`config.mk`:
```
export PLATFORM = ihp-sg13g2
export DESIGN_NAME = runner_game_ctrl_flat
export DESIGN_NICKNAME = d
export VERILOG_FILES = /design/src/rtl/runner_game_if.sv /design/src/rtl/runner_game_ctrl.sv /design/src/flat_wrapper.sv
export SDC_FILE = /design/constraint.sdc
export NUM_CORES = 1
export LEC_CHECK = 0
export BUFFER_PORTS_ARGS = -buffer_cell sg13g2_buf_2
export CAP_MARGIN = 20
export CORE_MARGIN = 20
export CORE_UTILIZATION = 37
export CTS_CLUSTER_SIZE = 7
export DETAILED_ROUTE_END_ITERATION = 10
export PLACE_DENSITY = 0.53
export SETUP_SLACK_MARGIN = 0.4
export SLEW_MARGIN = 20
export SYNTH_ARGS = -nofsm -noshare
export SYNTH_HDL_FRONTEND = slang
export SYNTH_SLANG_ARGS = --single-unit
```
`constraint.sdc`:
```
create_clock -name clk -period 2.95 [get_ports clk]
set_clock_uncertainty 0.15 [all_clocks]
set_input_delay 0.295 -clock clk [delete_from_list [all_inputs] [get_ports clk]]
set_output_delay 0.295 -clock clk [all_outputs]
set_load 0.02 [all_outputs]
```
`src/rtl/runner_game_if.sv`:
```
// Signal bundle between the runner game sequencer and its neighbours (buttons, collision, renderer).
// master = the sequencer (drives tick/state/jump_y/score_bcd/run_en/game_over);
// slave = input/renderer side (drives btn_jump/collide). RUNNER_PAUSE_EN adds btn_pause/paused.
interface runner_game_if;
  logic        btn_jump;
  logic        collide;
  logic        tick;
  logic [2:0]  state;
  logic [4:0]  jump_y;
  logic [15:0] score_bcd;
  logic        run_en;
  logic        game_over;
`ifdef RUNNER_PAUSE_EN
  logic        btn_pause;
  logic        paused;

  modport master (
    input  btn_jump, collide, btn_pause,
    output tick, state, jump_y, score_bcd, run_en, game_over, paused
  );
  modport slave (
    output btn_jump, collide, btn_pause,
    input  tick, state, jump_y, score_bcd, run_en, game_over, paused
  );
`else
  modport master (
    input  btn_jump, collide,
    output tick, state, jump_y, score_bcd, run_en, game_over
  );
  modport slave (
    output btn_jump, collide,
    input  tick, state, jump_y, score_bcd, run_en, game_over
  );
`endif
endinterface

```
`src/rtl/runner_game_ctrl.sv`:
```
// Runner game sequencer: frame-tick prescaler, IDLE/RUN/UP/DOWN/DEAD FSM, jump height and BCD score.
// Latency: all outputs registered; state/run_en/game_over change one clk after the causing input.
// Backpressure: none, free-running; inputs are levels sampled every clk. Optional pause: RUNNER_PAUSE_EN.
// Ports: clk, reset (async, active-high), gif (runner_game_if.master): btn_jump, collide in;
//        tick, state[2:0], jump_y[4:0], score_bcd[15:0], run_en, game_over out (+btn_pause/paused).
module runner_game_ctrl #(
  parameter int TICK_DIV  = 1666666,
  parameter int JUMP_H    = 12,
  parameter int SCORE_DIV = 6
) (
  input  logic          clk,
  input  logic          reset,
  runner_game_if.master gif
);

  localparam int PW = $clog2(TICK_DIV);
  localparam int SW = (SCORE_DIV > 1) ? $clog2(SCORE_DIV) : 1;
  localparam logic [PW-1:0] TICK_LAST = PW'(TICK_DIV - 1);
  localparam logic [SW-1:0] SUB_LAST  = SW'(SCORE_DIV - 1);
  localparam logic [4:0]    JY_LAST   = 5'(JUMP_H - 1);

  typedef enum logic [2:0] {
    S_IDLE = 3'd0,
    S_RUN  = 3'd1,
    S_UP   = 3'd2,
    S_DOWN = 3'd3,
    S_DEAD = 3'd4
  } state_t;

  state_t        st, st_nxt;
  logic [PW-1:0] pcnt, pcnt_nxt;
  logic          tick_r;
  logic          btn_q;
  logic          jmp;
  logic [4:0]    jump_y, jy_nxt;
  logic [15:0]   score, sc_nxt;
  logic [SW-1:0] sub, sub_nxt;
  logic          run_en_r, game_over_r;
  logic          frozen;
  logic          paused_nxt;

  function automatic logic is_active(input state_t s);
    return (s == S_RUN) || (s == S_UP) || (s == S_DOWN);
  endfunction

  // BCD +1 across four digits, sticking at 9999 instead of wrapping.
  function automatic logic [15:0] bcd_inc(input logic [15:0] s);
    logic [15:0] r;
    logic        c;
    r = s;
    c = 1'b1;
    if (s == 16'h9999) return s;
    for (int i = 0; i < 4; i++) begin
      if (c) begin
        if (r[4*i +: 4] == 4'd9) begin
          r[4*i +: 4] = 4'd0;
        end else begin
          r[4*i +: 4] = r[4*i +: 4] + 4'd1;
          c = 1'b0;
        end
      end
    end
    return r;
  endfunction

  assign jmp      = gif.btn_jump & ~btn_q;
  assign pcnt_nxt = (pcnt == TICK_LAST) ? '0 : pcnt + 1'b1;

`ifdef RUNNER_PAUSE_EN
  logic pause_q;
  logic paused_r;
  logic pedge;

  assign pedge  = gif.btn_pause & ~pause_q;
  assign frozen = paused_r;

  // The flag only lives while a game is in progress; any exit to IDLE/DEAD drops it.
  always_comb begin
    paused_nxt = paused_r;
    if (is_active(st) && pedge) paused_nxt = ~paused_r;
    if (!is_active(st_nxt))     paused_nxt = 1'b0;
  end

  assign gif.paused = paused_r;
`else
  assign frozen     = 1'b0;
  assign paused_nxt = 1'b0;
`endif

  always_comb begin
    st_nxt  = st;
    jy_nxt  = jump_y;
    sc_nxt  = score;
    sub_nxt = sub;
    if (is_active(st)) begin
      if (!frozen) begin
        // Collision wins over the tick and the jump edge: nothing else moves that cycle.
        if (gif.collide) begin
          st_nxt = S_DEAD;
        end else begin
          if (tick_r) begin
            if (sub == SUB_LAST) begin
              sub_nxt = '0;
              sc_nxt  = bcd_inc(score);
            end else begin
              sub_nxt = sub + 1'b1;
            end
          end
          if (st == S_RUN) begin
            if (jmp) st_nxt = S_UP;
          end else if (st == S_UP) begin
            if (tick_r) begin
              jy_nxt = jump_y + 5'd1;
              if (jump_y == JY_LAST) st_nxt = S_DOWN;
            end
          end else begin
            if (tick_r) begin
              jy_nxt = jump_y - 5'd1;
              if (jump_y == 5'd1) st_nxt = S_RUN;
            end
          end
        end
      end
    end else if (st == S_DEAD) begin
      if (jmp) st_nxt = S_IDLE;
    end else begin
      // IDLE (and any stray code) starts a fresh game on the jump edge.
      if (jmp) begin
        st_nxt  = S_RUN;
        jy_nxt  = '0;
        sc_nxt  = '0;
        sub_nxt = '0;
      end
    end
  end

  always_ff @(posedge clk or posedge reset) begin
    if (reset) begin
      st          <= S_IDLE;
      pcnt        <= '0;
      tick_r      <= 1'b0;
      btn_q       <= 1'b0;
      jump_y      <= '0;
      score       <= '0;
      sub         <= '0;
      run_en_r    <= 1'b0;
      game_over_r <= 1'b0;
`ifdef RUNNER_PAUSE_EN
      pause_q     <= 1'b0;
      paused_r    <= 1'b0;
`endif
    end else begin
      pcnt        <= pcnt_nxt;
      // Registered look-ahead so tick is high exactly while pcnt == TICK_DIV-1.
      tick_r      <= (pcnt_nxt == TICK_LAST);
      btn_q       <= gif.btn_jump;
      st          <= st_nxt;
      jump_y      <= jy_nxt;
      score       <= sc_nxt;
      sub         <= sub_nxt;
      run_en_r    <= is_active(st_nxt) & ~paused_nxt;
      game_over_r <= (st_nxt == S_DEAD);
`ifdef RUNNER_PAUSE_EN
      pause_q     <= gif.btn_pause;
      paused_r    <= paused_nxt;
`endif
    end
  end

  assign gif.tick      = tick_r;
  assign gif.state     = st;
  assign gif.jump_y    = jump_y;
  assign gif.score_bcd = score;
  assign gif.run_en    = run_en_r;
  assign gif.game_over = game_over_r;

endmodule
```
`src/flat_wrapper.sv`:
```
// flat-port wrapper written by rule: the top's interface ports become plain ports
module runner_game_ctrl_flat 
#(
  parameter int TICK_DIV  = 1666666,
  parameter int JUMP_H    = 12,
  parameter int SCORE_DIV = 6
)
  (clk, reset, gif_btn_jump, gif_collide, gif_tick, gif_state, gif_jump_y, gif_score_bcd, gif_run_en, gif_game_over);
  runner_game_if gif_i ();
  input  logic clk;
  input  logic reset;
  input wire logic [$bits(gif_i.btn_jump)-1:0] gif_btn_jump;
  input wire logic [$bits(gif_i.collide)-1:0] gif_collide;
  output wire logic [$bits(gif_i.tick)-1:0] gif_tick;
  output wire logic [$bits(gif_i.state)-1:0] gif_state;
  output wire logic [$bits(gif_i.jump_y)-1:0] gif_jump_y;
  output wire logic [$bits(gif_i.score_bcd)-1:0] gif_score_bcd;
  output wire logic [$bits(gif_i.run_en)-1:0] gif_run_en;
  output wire logic [$bits(gif_i.game_over)-1:0] gif_game_over;
  assign gif_i.btn_jump = gif_btn_jump;
  assign gif_i.collide = gif_collide;
  assign gif_tick = gif_i.tick;
  assign gif_state = gif_i.state;
  assign gif_jump_y = gif_i.jump_y;
  assign gif_score_bcd = gif_i.score_bcd;
  assign gif_run_en = gif_i.run_en;
  assign gif_game_over = gif_i.game_over;
  runner_game_ctrl #(.TICK_DIV(TICK_DIV), .JUMP_H(JUMP_H), .SCORE_DIV(SCORE_DIV)) u_core (.clk(clk), .reset(reset), .gif(gif_i));
endmodule
```
Word-level counts from Yosys, hierarchy flattened
Index checks and enable logic that the tools add are counted.
- input bits: 4
- memories kept: 0
- output and inout port bits: 27
- flip-flop bits (word level): 52
- memory bits (writable): 0
- logic and storage cells: 126
- bits in latches: 0
- bits in read-only memories: 0
- add/sub/neg operators: 8
- div/mod/pow operators: 0
- bitwise operators: 2
- mux-type cells: 66
- shift operators: 0
- multiply operators: 0
- reduce and logical (&&, ||, !) cells: 11
- $lt $le $gt $ge: 0
- equality and inequality tests: 27
- operators with widths (cell ; number):
    $mux 16 ; 7
    $mux 3 ; 18
    $eq 21x21->1 const B ; 2
    $mux 5 ; 8
    $mux 4 ; 7
    $mux 1 ; 25
    $add 21x1->21 const B ; 1
    $mux 21 ; 1
    $reduce_and 7->1 ; 3
    $add 4x1->4 const B ; 4
    $eq 16x16->1 const B ; 1
    $eq 4x4->1 const B ; 4
    $eq 3x2->1 const B ; 4
    $ne 3x3->1 const B ; 4
    $eq 3x3->1 const B ; 3
    $eq 3x1->1 const B ; 2
    $ne 2x2->1 const B ; 3
    $reduce_and 6->1 ; 1
    $add 5x1->5 const B ; 1
    $eq 5x1->1 const B ; 1
    $eq 5x4->1 const B ; 1
    $reduce_and 5->1 ; 1
    $sub 5x1->5 const B ; 1
    $logic_or 1x1->1 ; 4
    6 further kinds ; 7

Depth between registers and ports, before layout
Gate-level depths: netlist (run 1).
- depth in word-level cells: 29
- gate-level depth with buffers: 8
- depth with buffers taken out: 6

Worst setup path before layout (run 1)
Ideal clock, no wire load.
- path type: flip-flop to flip-flop
- start: reg u_core.pcnt[0]
- end: reg u_core.pcnt[18]
- stages on the path, launching flop included: 8
- slack: 1.433 ns
- arrival time: 1.244 ns
- period minus slack after synthesis: 1.517 ns
- setup time: 0.123 ns
- path buffers: 1
- data required time: 2.677 ns
- path through: dfrbpq_1 and4_1 and3_1 buf_8 nand4_1 nor4_2 nand3_1 xnor2_1
- word-level cells in the longest chain between the ends: 2
- elaborated cells on any way between the ends: 3
- classes of those cells: add/sub (1); eq/ne (1); mux (1)
- ends and longest elaborated chain (item ; line ; RTL):
    from (decl) ; runner_game_ctrl.sv:31 ; logic [PW-1:0] pcnt, pcnt_nxt;
    from (signal assigned) ; runner_game_ctrl.sv:153 ; pcnt <= pcnt_nxt;
    $add 21x1->21 / $eq 21x21->1 (equally long branches) ; runner_game_ctrl.sv:67 ; assign pcnt_nxt = (pcnt == TICK_LAST) ? '0 : pcnt + 1'b1;
    $mux 21 (*) ; runner_game_ctrl.sv:67 ;
    via u_core.pcnt_nxt[18] ; runner_game_ctrl.sv:31 ;
Mark *: on every way through the listed nets, which the timed path passes. The rest lies on a longest branch.
A chain may end at the register's enable or synchronous reset.

Worst setup path after layout (run 1)
- start: in gif_btn_jump
- end: reg u_core.score[14], in the netlist u_core.gif.score_bcd[14]
- word-level cells in the longest chain between the ends: 3
- ends and longest elaborated chain (item ; line ; RTL):
    from (decl) ; flat_wrapper.sv:12 ; input wire logic [$bits(gif_i.btn_jump)-1:0] gif_btn_jump;
    $and 1x1->1 ; runner_game_ctrl.sv:66 ; assign jmp = gif.btn_jump & ~btn_q;
    $reduce_bool 2->1 (no line) ; -- ;
    $reduce_and 7->1 (no line) ; -- ;
    to (signal assigned) ; runner_game_ctrl.sv:159 ; score <= sc_nxt;
    to (decl) ; runner_game_ctrl.sv:36 ; logic [15:0] score, sc_nxt;
No other way between the ends.

==> qor.txt, run 1 <==
STATUS
--------------------------------------------------------------------------------
Run status                                                          finished clean

LAYOUT
--------------------------------------------------------------------------------
Net count, final                                                             378
Diode insertion count for antenna repair                                       0
Filler instances                                                             825
Proportion of layout cells with a drive suffix above 1                     0.109
Area growth from synthesis to layout                                       9.11%

PLACE
--------------------------------------------------------------------------------
Routability congestion estimate                                            0.498
Count of input and output buffers                                             30
Placed wire-length estimate after detailed placement                     6.88 mm

WORST HOLD PATH
--------------------------------------------------------------------------------
Worst hold stages                                                              1
Origin of the worst min-delay path                                  u_core.pcnt[15]
Capture endpoint of the worst hold path                             u_core.pcnt[15]
Class of the tightest hold or removal check                              reg2reg

DRT
--------------------------------------------------------------------------------
Metal3 WL post-DR                                                        4.18 mm
Wire length on Metal2                                                    4.90 mm
Drt first pass iters                                                           4
DR WL Metal4                                                              298 um
Antenna-violating nets left                                                    0
Wire length per cell                                                     25.0 um
Number of vias per cell                                                     6.43
Vias after detailed routing                                                 2419
Iteration-0 DRC Markers                                                      109
Routed WL                                                                9.38 mm
DRC                                                                            0

FLOORPLANNING
--------------------------------------------------------------------------------
Overall die width                                                         159 um
Overall die area                                                       25100 um2
Total number of placement rows                                                30
Initial Utilization                                                        0.388
# IOs                                                                         31
Count of inserted tapcells                                                     0
Chip Height                                                               159 um
Core footprint                                                         13400 um2

POWER AND IR DROP
--------------------------------------------------------------------------------
Total Power Consumption                                                  1870 uW
Power per Cell Area                                                   329 nW/um2
Leakage dissipation                                                     0.502 uW
Worst-case vdd ir drop                                                   3790 uV

YOSYS
--------------------------------------------------------------------------------
Post-synth design cell area                                             5200 um2
Post-synthesis sequential element count                                       52
Cell accounting for the most synthesized area                       sg13g2_dfrbpq_1
Dominant cell by count in the synthesized netlist                   sg13g2_dfrbpq_1
Synth top cells by count                                            52 x sg13g2_dfrbpq_1, 38 x sg13g2_nor2_1, 27 x sg13g2_nand2_1, 23 x sg13g2_nand3_1, 20 x sg13g2_xnor2_1
Post-Syn Nets                                                                327
Ys Warns                                                                       1
Gate count after technology mapping                                          323
Distinct cell type count after synthesis                                      30
Top-area cell type share of the netlist area                               0.490
Dominant synthesized flop cell                                      sg13g2_dfrbpq_1
Biggest area contributors in the synthesized netlist                sg13g2_dfrbpq_1 49%, sg13g2_xnor2_1 5.6%, sg13g2_nor2_1 5.3%
Mapped Avg Cell Area                                                    16.1 um2
Sequential cell area fraction in the yosys report                          0.490

SETUP PATH
--------------------------------------------------------------------------------
Worst reg-to-reg path cell count                                               8
RR Startpoint                                                       u_core.gif.state[2]
Category of the worst setup path capture point                          register
Reg-to-reg critical path endpoint                                   u_core.gif.score_bcd[14]
Critical path data arrival time                                          1.89 ns
Critical Path RT                                                         2.93 ns
Worst-path fanout max                                                          8
Startpoint type of the worst setup path                               input port
Worst setup path category                                                 in2reg
Reg2reg setup slack                                                      1.15 ns

TIMING
--------------------------------------------------------------------------------
Slew headroom                                                              0.836
Max-fanout violation count                                                     0
Final setup vio count                                                          0
Crit path time final                                                     1.91 ns
Period utilization                                                         0.649
Worst-Margin Slew                                                       0.412 ns
Number of hold-slack violations in the final timing report                     0
Setup total negative slack                                                  0 ns
Setup repair after global routing missed its margin                        false
Max-slew violation count                                                       0
Achievable frequency                                                   0.522 GHz

CLOCK NETWORK
--------------------------------------------------------------------------------
Skew-Pair Late Insertion Delay                                           0.24 ns
Root cell of the clock tree                                         sg13g2_buf_4
Number of H-tree branching levels                                              3
Clock transition at the registers of the reported paths                  0.06 ns
TritonCTS clock tree                                                        done
Max Root-Sink Buffers                                                          2
TritonCTS Buffers                                                              9
Number of buffers inserted to repair setup after CTS                           0
Number of clock sinks                                                         52

GRT
--------------------------------------------------------------------------------
Wire length of the first global-routing pass                             15.4 mm
Leftover overflow at the end of global routing                                 0
Pin count of the biggest net entering global routing                           9
Global routing usage summed across all routing layers                     0.0522
Number of antenna violations at the first check in global routing              0
Number of global-route vias before repair                                   2488

FLOW RUN
--------------------------------------------------------------------------------
Max-cap violation count                                                        0

-- registers in the layout, indices dropped and copies added (netlist names) --
name,flops
u_core.gif.jump_y,5
u_core.btn_q,1
u_core.gif.score_bcd,16
u_core.gif.state,3
u_core.gif.tick,1
u_core.sub,3
u_core.gif.game_over,1
u_core.gif.run_en,1
u_core.pcnt,21
-- placed cells by master, fill, tap and decap left out, types with 7 or more instances in the layout --
cell type and n:
sg13g2_nor4_1 14, sg13g2_nor2b_1 11, sg13g2_nand4_1 14, sg13g2_buf_1 21, sg13g2_xnor2_1 20, sg13g2_nor3_1 8
sg13g2_a21oi_1 12, sg13g2_inv_1 22, sg13g2_nor2_1 38, sg13g2_buf_2 30, sg13g2_a21o_1 11, sg13g2_o21ai_1 19
sg13g2_mux2_1 7, sg13g2_dfrbpq_1 52, sg13g2_buf_4 9, sg13g2_nand2b_1 7, sg13g2_nand2_1 27, sg13g2_nand3_1 23
-- what timing repair did --
action                    in CTS  in global routing
resized for setup              0                  0
hold endpoints to repair       1                  0
hold buffers                   1                  0
-- how the worst max path moves through the flow --
stage	startpoint	end	cells after the start
floorplan	reset	u_core.btn_q	1
global placement	gif_btn_jump	u_core.gif.score_bcd[6]	8
detailed placement	gif_btn_jump	u_core.gif.score_bcd[14]	8
CTS	gif_btn_jump	u_core.gif.score_bcd[14]	9
global route	gif_btn_jump	u_core.gif.score_bcd[14]	9
finish	gif_btn_jump	u_core.gif.score_bcd[14]	9
-- layout make-up --
| cell class | count | area (um2) | area share |
|---|---|---|---|
| inverters | 18 | 98.0 | 0.0173 |
| clock inverters | 4 | 21.8 | 0.00384 |
| repair buffers | 52 | 441 | 0.0777 |
| flip-flops and latches | 52 | 2550 | 0.449 |
| clock buffers | 9 | 131 | 0.0230 |
| multi-input cells | 241 | 2430 | 0.429 |
-- routing by layer --
metal	up-vias	global-route usage	share of wire
Metal5	-	0	0
Metal4	0	0.00125	0.032
Metal3	48	0.0806	0.45
Metal2	1105	0.133	0.52
Metal1	1266	-	-
-- critical path, stage by stage --
cell and delay [ns]:
sg13g2_dlygate4sd3_1 0.35, sg13g2_buf_2 0.08, sg13g2_nor2b_1 0.18, sg13g2_nor2_1 0.09, sg13g2_a221oi_1 0.24, sg13g2_and3_1 0.25, sg13g2_buf_1 0.21, sg13g2_nor4_1 0.10
sg13g2_mux2_1 0.12
-- cells by family (layout without fill, tap and decap cells) --
| logic type | count (synthesis) | in the layout | share of synthesized area |
|---|---|---|---|
| DFF | 52 | 52 | 0.490 |
| AOI/OAI and AO/OA | 45 | 45 | 0.0879 |
| and+or+nand+nor | 164 | 164 | 0.286 |
| muxes | 7 | 7 | 0.0244 |
| buffers and inverters | 30 | 83 | 0.0419 |
| xor gates and xnor gates | 25 | 25 | 0.0698 |
-- report_power, final --
part	switching (uW)	internal (uW)
clock network	163	117
logic	332	165
registers	48.8	1040
total	544	1320
-- per-stage QoR --
step | cell area (um2) | utilization | setup WS, ns | hold WS [ns] | cells
detailed placement | 5500 | 0.411 | 1.14 | 0.138 | 362
global route | 5670 | 0.424 | 0.934 | 0.161 | 376
global placement | 5500 | 0.411 | 1.18 | 0.136 | 362
CTS | 5670 | 0.424 | 1.04 | 0.153 | 376
finish | 5670 | 0.424 | 1.04 | 0.148 | 376
floorplan | 5200 | - | 1.39 | 0.116 | 323
(Power assumes the default switching activity.)
==> inputs of run 2 (changes only) <==
--- a/config.mk
+++ b/config.mk
@@ -5,6 +5,7 @@
 export SDC_FILE = /design/constraint.sdc
 export NUM_CORES = 1
 export LEC_CHECK = 0
+export ABC_AREA = 1
 export BUFFER_PORTS_ARGS = -buffer_cell sg13g2_buf_2
 export CAP_MARGIN = 20
 export CORE_MARGIN = 20
==> constraint.sdc (replaced) <==
create_clock -name clk -period 1.8 [get_ports clk]
set_clock_uncertainty 0.15 [all_clocks]
set_input_delay 0.18 -clock clk [delete_from_list [all_inputs] [get_ports clk]]
set_output_delay 0.18 -clock clk [all_outputs]
set_load 0.02 [all_outputs]
==> run 2 against run 1 <==
Effect of this change:
- die area fell by 3.9%
- global-route usage up 0.48 points
- final area is 20% higher
- sequential power up 89%
- non-clock buffer count increased by 85
- largest cell class unchanged
- cell count grew 27%
- count of clock-buffer cells in the layout grew 3
- worst setup slack got worse by 1.0 ns
- register-to-register slack got worse by 1.1 ns
- first-iteration DRC count is 16% higher
- synthesized cell count is 1.2% higher
- combinational power rose to 2.6 times the previous value
==> qor.txt, run 2 <==
YOSYS
----------------------------------------------------------------------------------
Ys Warns                                                                         1   unchanged
Gate count after technology mapping                                            327   was 323
Biggest area contributors in the synthesized netlist                  sg13g2_dfrbpq_1 52%, sg13g2_inv_1 6.3%, sg13g2_nor3_1 5.5%   was sg13g2_dfrbpq_1 49%, sg13g2_xnor2_1 5.6%, sg13g2_nor2_1 5.3%
Dominant synthesized flop cell                                        sg13g2_dfrbpq_1   unchanged
Post-synthesis sequential element count                                         52   unchanged
Top-area cell type share of the netlist area                                 0.517   was 0.490
Dominant cell by count in the synthesized netlist                     sg13g2_inv_1   was sg13g2_dfrbpq_1
Cell accounting for the most synthesized area                         sg13g2_dfrbpq_1   unchanged
Synth top cells by count                                              57 x sg13g2_inv_1, 52 x sg13g2_dfrbpq_1, 35 x sg13g2_nor2_1, 30 x sg13g2_nor3_1   was 52 x sg13g2_dfrbpq_1, 38 x sg13g2_nor2_1, 27 x sg13g2_nand2_1, 23 x sg13g2_nand3_1, 20 x sg13g2_xnor2_1
Mapped Avg Cell Area                                                      15.1 um2   was 16.1 um2
Distinct cell type count after synthesis                                        25   was 30
Post-synth design cell area                                               4930 um2   was 5200 um2
Sequential cell area fraction in the yosys report                            0.517   was 0.490
Post-Syn Nets                                                                  331   was 327

LAYOUT
----------------------------------------------------------------------------------
Flip-flop count of the largest register, all copies and words added             21   unchanged
Net count, final                                                               478   was 378
Area growth from synthesis to layout                                         38.0%   was 9.11%
Leading cell types in the layout, fill and taps excluded              76 x sg13g2_buf_1, 50 x sg13g2_inv_1, 49 x sg13g2_buf_2, 42 x sg13g2_dfrbpq_1, 26 x sg13g2_nor3_2   was 52 x sg13g2_dfrbpq_1, 38 x sg13g2_nor2_1, 30 x sg13g2_buf_2, 27 x sg13g2_nand2_1, 23 x sg13g2_nand3_1
Diode insertion count for antenna repair                                         0   unchanged
Most common library cell in the layout ignoring fill and taps         sg13g2_buf_1   was sg13g2_dfrbpq_1
Filler instances                                                               739   was 825
Register with the highest flop count                                   u_core.pcnt   unchanged
Proportion of layout cells with a drive suffix above 1                       0.363   was 0.109

PLACE
----------------------------------------------------------------------------------
Routability congestion estimate                                              0.454   was 0.498
Count of input and output buffers                                               30   unchanged
Setup Slack @ Placement                                                 -0.0316 ns   was 1.14 ns
Placed wire-length estimate after detailed placement                       6.63 mm   was 6.88 mm

TIMING
----------------------------------------------------------------------------------
Achievable frequency                                                     0.562 GHz
Final worst slack                                                        0.0198 ns   was 1.04 ns
Final setup vio count                                                            0   unchanged
Setup repair after global routing missed its margin                           true   was false
Max-slew violation count                                                         0   unchanged
Max-fanout violation count                                                       0   unchanged
Slew headroom                                                                0.900   was 0.836
Period utilization                                                           0.989
Final worst hold slack                                                   0.0359 ns   was 0.148 ns
Number of hold-slack violations in the final timing report                       0   unchanged
Crit path time final                                                       1.78 ns
Worst-Margin Slew                                                         0.252 ns   was 0.412 ns

POWER AND IR DROP
----------------------------------------------------------------------------------
Leakage dissipation                                                       0.398 uW   was 0.502 uW
Power per Cell Area                                                     559 nW/um2   was 329 nW/um2
Worst-case vdd ir drop                                                     9500 uV   was 3790 uV

DRT
----------------------------------------------------------------------------------
Vias after detailed routing                                                   2648   was 2419
Wire length on Metal2                                                      5.86 mm   was 4.90 mm
DRC                                                                              0   unchanged
Routed WL                                                                  10.2 mm   was 9.38 mm
Iteration-0 DRC Markers                                                        126   was 109
DR WL Metal4                                                                303 um   was 298 um
Drt first pass iters                                                             4   unchanged
Number of vias per cell                                                       5.53   was 6.43
Metal3 WL post-DR                                                          4.07 mm   was 4.18 mm
Wire length per cell                                                       21.4 um   was 25.0 um
Antenna-violating nets left                                                      0   unchanged

GRT
----------------------------------------------------------------------------------
Global routing usage summed across all routing layers                       0.0570   was 0.0522
Number of global-route vias before repair                                     2634   was 2488
Number of antenna violations at the first check in global routing                0   unchanged
Wire length of the first global-routing pass                               15.9 mm   was 15.4 mm
Pin count of the biggest net entering global routing                             9   unchanged
Leftover overflow at the end of global routing                                   0   unchanged

FLOORPLANNING
----------------------------------------------------------------------------------
Overall die area                                                         24200 um2   was 25100 um2
Count of inserted tapcells                                                       0   unchanged
Core footprint                                                           12600 um2   was 13400 um2
Total number of placement rows                                                  29   was 30
# IOs                                                                           31   unchanged
Overall die width                                                           155 um   was 159 um
Initial Utilization                                                          0.390   was 0.388
Chip Height                                                                 155 um   was 159 um

STATUS
----------------------------------------------------------------------------------
Run status                                                            finished clean   unchanged

CLOCK NETWORK
----------------------------------------------------------------------------------
Number of H-tree branching levels                                                3   unchanged
Clock transition at the registers of the reported paths                    0.05 ns   was 0.06 ns
Number of clock sinks                                                           52   unchanged
Skew-Pair Late Insertion Delay                                             0.24 ns   about the same
Max Root-Sink Buffers                                                            2   unchanged
TritonCTS clock tree                                                          done   unchanged
TritonCTS Buffers                                                                9   unchanged
Root cell of the clock tree                                           sg13g2_buf_4   unchanged

SETUP PATH
----------------------------------------------------------------------------------
Critical Path RT                                                           1.78 ns   was 2.93 ns
Cell breakdown of the critical path                                   nand2_2, nor3_2, nand4_1, nor3_2, nand4_1, nor3_2, nand3_1, nor3_2, nand2_2, buf_1, nor2b_2, nand2_1, nor2_1   was dlygate4sd3_1, buf_2, nor2b_1, nor2_1, a221oi_1, and3_1, buf_1, nor4_1, mux2_1
Category of the worst setup path capture point                            register   unchanged
Worst setup path category                                                  reg2reg   was in2reg
Delay of the slowest cell on the worst path                                0.21 ns   was 0.35 ns
Worst-path fanout max                                                            4   was 8
Cell mode on critical path                                            sg13g2_nor3_2
Max stage delay cell, worst path                                      sg13g2_dfrbpq_2   was sg13g2_dlygate4sd3_1
Startpoint type of the worst setup path                                   register   was input port
Critical path data arrival time                                            1.76 ns   was 1.89 ns

WORST HOLD PATH
----------------------------------------------------------------------------------
Class of the tightest hold or removal check                               in2async   was reg2reg

FLOW RUN
----------------------------------------------------------------------------------
Max-cap violation count                                                          0   unchanged

==> run 2: changes by cell type in the layout (fill, tap and decap cells not counted), moves of 11 or more <==
cell	change
sg13g2_nor2_1	-14
sg13g2_nor3_2	+26
sg13g2_xnor2_1	-12
sg13g2_a21oi_2	+14
sg13g2_nor4_1	-13
sg13g2_inv_1	+28
sg13g2_nor2_2	+13
sg13g2_nand2_2	+11
sg13g2_buf_8	+14
sg13g2_buf_1	+55
sg13g2_buf_2	+19
==> run 2: layout make-up <==
type	instances	area [um2]	share of cell area
multi-input combinational	212	2360	0.346
clock inverter	4	21.8	0.00320
clock buffer	12	152	0.0224
sequential	52	2570	0.377
timing repair buffer	137	1320	0.194
inverter	62	388	0.0571
==> run 2: critical path: cells and delay by family, from the launching register on <==
kind,cells,cell delay [ns]
buf+inv,1,0.08
flops,1,0.21
simple gates,12,1.23
==> run 2: kinds of logic after synthesis <==
kind of cell / after synthesis / synth area share
XOR/XNOR: 8 / 0.0236
AND/OR/NAND/NOR: 163 / 0.306
AO/OA/AOI/OAI: 41 / 0.0798
flip-flops: 52 / 0.517
buffers and inverters: 63 / 0.0740
==> run 2: path summary, 6_finish.rpt <==
check | startpoint | slack [ns] | depth (start not counted) | end
setup / recovery | u_core.pcnt[1] | 0.02 | 13 | u_core.gif.tick
hold / removal | reset | 0.04 | 2 | u_core.pcnt[5]
setup reg to reg | u_core.pcnt[1] | 0.02 | 13 | u_core.gif.tick
hold reg to reg | u_core.gif.jump_y[2] | 0.15 | 1 | u_core.gif.jump_y[2]
max in group asynchronous | reset | 0.97 | 4 | u_core.gif.jump_y[0]
min in group clk | gif_collide | 0.10 | 3 | u_core.gif.game_over
==> run 2: repair_timing <==
| action | in CTS | in global routing |
|---|---|---|
| hold endpoints to repair | 1 | 0 |
| pin swaps | 15 | 22 |
| setup buffers | 53 | 24 |
| endpoints found under the setup margin | 28 | 38 |
| hold buffers | 1 | 0 |
| gates resized for setup | 47 | 67 |
==> run 2: routing by layer <==
| layer | vias to the layer above | global-route usage | part of all wire |
|---|---|---|---|
| Metal5 | - | 0 | 0 |
| Metal1 | 1430 | - | - |
| Metal4 | 0 | 0.00134 | 0.030 |
| Metal2 | 1170 | 0.152 | 0.57 |
| Metal3 | 48 | 0.0829 | 0.40 |
==> run 2: per-stage QoR <==
step | power [uW] | area, um2 | instances | util | setup TNS [ns]
floorplan | 2580 | 4960 | 327 | - | 0
finish | 3810 | 6800 | 479 | 0.539 | 0
CTS | 3610 | 6270 | 455 | 0.496 | 0
global placement | 2900 | 5430 | 385 | 0.430 | 0
detailed placement | 2900 | 5430 | 385 | 0.430 | -0.0316
global route | 4000 | 6800 | 479 | 0.539 | -0.306
==> run 2: power breakdown <==
part,total [uW],switching [uW],internal (uW)
clock,470,260,210
combinational,1270,695,577
sequential,2060,156,1910
==> inputs of run 3 (changes only) <==
==> constraint.sdc (replaced) <==
create_clock -name clk -period 1.8 [get_ports clk]
set_clock_uncertainty 0.15 [all_clocks]
set_input_delay 0.27 -clock clk [delete_from_list [all_inputs] [get_ports clk]]
set_output_delay 0.27 -clock clk [all_outputs]
set_load 0.02 [all_outputs]
==> run 3 against run 2 <==
Effect of this change:
- the run now ends with setup timing unresolved
- first-iteration DRC count increased by 45%
- power decreased by 0.72%
- via count increased by 7.1%
- final area increased by 2.2%
- utilization increased by 1.2 points
- worst setup slack got worse by 0.20 ns
- critical path type unchanged
- largest cell class unchanged
- highest routed layer unchanged
==> qor.txt, run 3 (synthesized netlist as in run 2, its figures left out) <==
TIMING
----------------------------------------------------------------------------------
Final setup vio count                                                            4   was 0
Number of hold-slack violations in the final timing report                       0   unchanged
Final worst slack                                                        -0.175 ns   was 0.0198 ns
Max-fanout violation count                                                       0   unchanged
Slew headroom                                                                0.904   was 0.900
Period utilization                                                            1.10   was 0.989
Setup repair after global routing missed its margin                           true   unchanged
Max-slew violation count                                                         0   unchanged
Final worst hold slack                                                    0.146 ns   was 0.0359 ns
Worst-Margin Slew                                                         0.242 ns   was 0.252 ns
Crit path time final                                                       1.98 ns   was 1.78 ns
Achievable frequency                                                     0.506 GHz   was 0.562 GHz

DRT
----------------------------------------------------------------------------------
Number of vias per cell                                                       5.71   was 5.53
Antenna-violating nets left                                                      0   unchanged
Iteration-0 DRC Markers                                                        183   was 126
DR WL Metal4                                                                430 um   was 303 um
Drt first pass iters                                                             4   unchanged
Routed WL                                                                  11.0 mm   was 10.2 mm
Metal3 WL post-DR                                                          4.49 mm   was 4.07 mm
Wire length on Metal2                                                      6.09 mm   was 5.86 mm
Wire length per cell                                                       22.1 um   was 21.4 um
DRC                                                                              0   unchanged
Vias after detailed routing                                                   2836   was 2648

WORST HOLD PATH
----------------------------------------------------------------------------------
Class of the tightest hold or removal check                               in2async   unchanged

CLOCK NETWORK
----------------------------------------------------------------------------------
Number of clock sinks                                                           52   unchanged
Root cell of the clock tree                                           sg13g2_buf_4   unchanged
Clock transition at the registers of the reported paths                    0.05 ns   about the same
Max Root-Sink Buffers                                                            2   unchanged
TritonCTS Buffers                                                                9   unchanged
TritonCTS clock tree                                                          done   unchanged
Number of H-tree branching levels                                                3   unchanged
Skew-Pair Late Insertion Delay                                             0.23 ns   was 0.24 ns

POWER AND IR DROP
----------------------------------------------------------------------------------
Worst-case vdd ir drop                                                     9760 uV   was 9500 uV
Power per Cell Area                                                     543 nW/um2   was 559 nW/um2
Leakage dissipation                                                       0.394 uW   was 0.398 uW

SETUP PATH
----------------------------------------------------------------------------------
Cell family contributing the most delay on the critical path          buffers and inverters   was simple AND/OR/NAND/NOR gates
Critical path data arrival time                                            1.94 ns   was 1.76 ns
Startpoint type of the worst setup path                                   register   unchanged
Cell mode on critical path                                            sg13g2_buf_2   was sg13g2_nor3_2
Worst reg-to-reg path cell count                                                22   was 13
Max stage delay cell, worst path                                      sg13g2_dfrbpq_2   unchanged
Reg-to-reg critical path endpoint                                     u_core.pcnt[4]   was u_core.gif.tick
Delay of the slowest cell on the worst path                                0.21 ns   about the same
Critical Path RT                                                           1.77 ns   was 1.78 ns
Worst setup path category                                                  reg2reg   unchanged
Combined buffer and inverter count along the critical path                      18   was 1
Category of the worst setup path capture point                            register   unchanged
Reg2reg setup slack                                                       -0.18 ns   was 0.02 ns
Cell breakdown of the critical path                                   nand2_2, nor3_2, buf_1, buf_1, buf_1, buf_1, buf_2, buf_2, buf_2, buf_2, buf_2, buf_2, buf_1, buf_1, buf_1, buf_2, buf_2, buf_2, buf_1, buf_2, nor2_2, nor2_2   was nand2_2, nor3_2, nand4_1, nor3_2, nand4_1, nor3_2, nand3_1, nor3_2, nand2_2, buf_1, nor2b_2, nand2_1, nor2_1
Levels on crit path                                                             22   was 13
RR Startpoint                                                         u_core.pcnt[1]   unchanged
Worst-path fanout max                                                            3   was 4

LAYOUT
----------------------------------------------------------------------------------
Most common library cell in the layout ignoring fill and taps         sg13g2_buf_1   unchanged
Register with the highest flop count                                   u_core.pcnt   unchanged
Flip-flop count of the largest register, all copies and words added             21   unchanged
Area growth from synthesis to layout                                         41.0%   was 38.0%
Post-route cell area                                                      6950 um2   was 6800 um2
Diode insertion count for antenna repair                                         0   unchanged
Net count, final                                                               496   was 478
Proportion of layout cells with a drive suffix above 1                       0.388   was 0.363
Leading cell types in the layout, fill and taps excluded              87 x sg13g2_buf_1, 59 x sg13g2_buf_2, 47 x sg13g2_inv_1, 43 x sg13g2_dfrbpq_1, 28 x sg13g2_nor3_2   was 76 x sg13g2_buf_1, 50 x sg13g2_inv_1, 49 x sg13g2_buf_2, 42 x sg13g2_dfrbpq_1, 26 x sg13g2_nor3_2

FLOORPLANNING
----------------------------------------------------------------------------------
# IOs                                                                           31   unchanged
Overall die area                                                         24200 um2   unchanged
Initial Utilization                                                          0.390   unchanged
Count of inserted tapcells                                                       0   unchanged
Overall die width                                                           155 um   unchanged
Chip Height                                                                 155 um   unchanged
Total number of placement rows                                                  29   unchanged
Core footprint                                                           12600 um2   unchanged

GRT
----------------------------------------------------------------------------------
Number of global-route vias before repair                                     2773   was 2634
Pin count of the biggest net entering global routing                             9   unchanged
Wire length of the first global-routing pass                               16.7 mm   was 15.9 mm
Leftover overflow at the end of global routing                                   0   unchanged
Number of antenna violations at the first check in global routing                0   unchanged
Global routing usage summed across all routing layers                       0.0599   was 0.0570

STATUS
----------------------------------------------------------------------------------
Failing checks                                                        setup timing
Run status                                                            finished, violations left   was finished clean

PLACE
----------------------------------------------------------------------------------
Cell Area, Placed                                                         5460 um2   was 5430 um2
Count of input and output buffers                                               30   unchanged
Placed wire-length estimate after detailed placement                       6.84 mm   was 6.63 mm
Routability congestion estimate                                              0.453   was 0.454

FLOW RUN
----------------------------------------------------------------------------------
Max-cap violation count                                                          0   unchanged

==> run 3: cell count changes in the layout (fill, tap and decap cells not counted), moves of 3 or more <==
| cell | delta |
|---|---|
| sg13g2_a21oi_1 | -3 |
| sg13g2_a21oi_2 | +3 |
| sg13g2_buf_1 | +11 |
| sg13g2_buf_2 | +10 |
| sg13g2_buf_8 | -6 |
| sg13g2_inv_1 | -3 |
| sg13g2_inv_2 | +3 |
| sg13g2_nor2_1 | -8 |
| sg13g2_nor2_2 | +8 |
==> run 3: where the power goes <==
part           internal (uW)  switching (uW)
Sequential              1910             167
Clock                    210             262
Combinational            535             696
Total                   2650            1120
==> run 3: metrics by stage <==
| step | cells | TNS [ns] | total power [uW] | worst slack, ns | utilization |
|---|---|---|---|---|---|
| final | 497 | -0.359 | 3780 | -0.175 | 0.551 |
| after floorplan | 327 | 0 | 2580 | 0.0471 | - |
| after global placement | 387 | -0.0312 | 2900 | -0.0312 | 0.432 |
| after detailed placement | 387 | -0.0849 | 2910 | -0.0849 | 0.432 |
| after global routing | 497 | -1.11 | 3970 | -0.286 | 0.551 |
| after CTS | 477 | 0 | 3610 | 0.0205 | 0.509 |
==> run 3: repair_timing <==
item | 4_1_cts | 5_1_grt
pin swaps | 15 | 33
setup buffers | 73 | 20
endpoints found under the setup margin | 28 | 39
hold endpoints to repair | 1 | 0
resized for setup | 43 | 82
hold buffers | 1 | 0
==> run 3: worst max-delay path by stage <==
stage                              startpoint                  endpoint  slack (ns)
after floorplan           u_core.gif.state[1]  u_core.gif.score_bcd[15]        0.05
after global placement         u_core.pcnt[2]           u_core.gif.tick       -0.03
after detailed placement       u_core.pcnt[2]           u_core.gif.tick       -0.08
after CTS                      u_core.pcnt[2]           u_core.gif.tick        0.02
after global routing           u_core.pcnt[1]            u_core.pcnt[4]       -0.29
final                          u_core.pcnt[1]            u_core.pcnt[4]       -0.18
==> run 3: routing by layer <==
layer	vias up	track usage	share of wire
Metal3	78	0.0921	0.41
Metal5	-	0	0
Metal2	1295	0.155	0.55
Metal1	1463	-	-
Metal4	0	0.000383	0.039
==> run 3: worst register-to-register path, stage delays in order, from the launching register on <==
cell,delay (ns)
sg13g2_dfrbpq_2,0.21
sg13g2_nand2_2,0.06
sg13g2_nor3_2,0.10
sg13g2_buf_1,0.09
sg13g2_buf_1,0.07
sg13g2_buf_1,0.08
sg13g2_buf_1,0.07
sg13g2_buf_2,0.07
sg13g2_buf_2,0.07
sg13g2_buf_2,0.07
sg13g2_buf_2,0.07
sg13g2_buf_2,0.07
sg13g2_buf_2,0.07
sg13g2_buf_1,0.06
sg13g2_buf_1,0.06
sg13g2_buf_1,0.06
sg13g2_buf_2,0.07
sg13g2_buf_2,0.07
sg13g2_buf_2,0.08
sg13g2_buf_1,0.06
sg13g2_buf_2,0.07
sg13g2_nor2_2,0.03
sg13g2_nor2_2,0.05
==> run 3: layout make-up <==
| class | count | area [um2] |
|---|---|---|
| repair buffers | 155 | 1420 |
| clock inverters | 4 | 21.8 |
| inverters | 62 | 401 |
| fillers | 714 | 5680 |
| multi-input cells | 212 | 2390 |
| clock buffers | 12 | 152 |
| flip-flops and latches | 52 | 2560 |
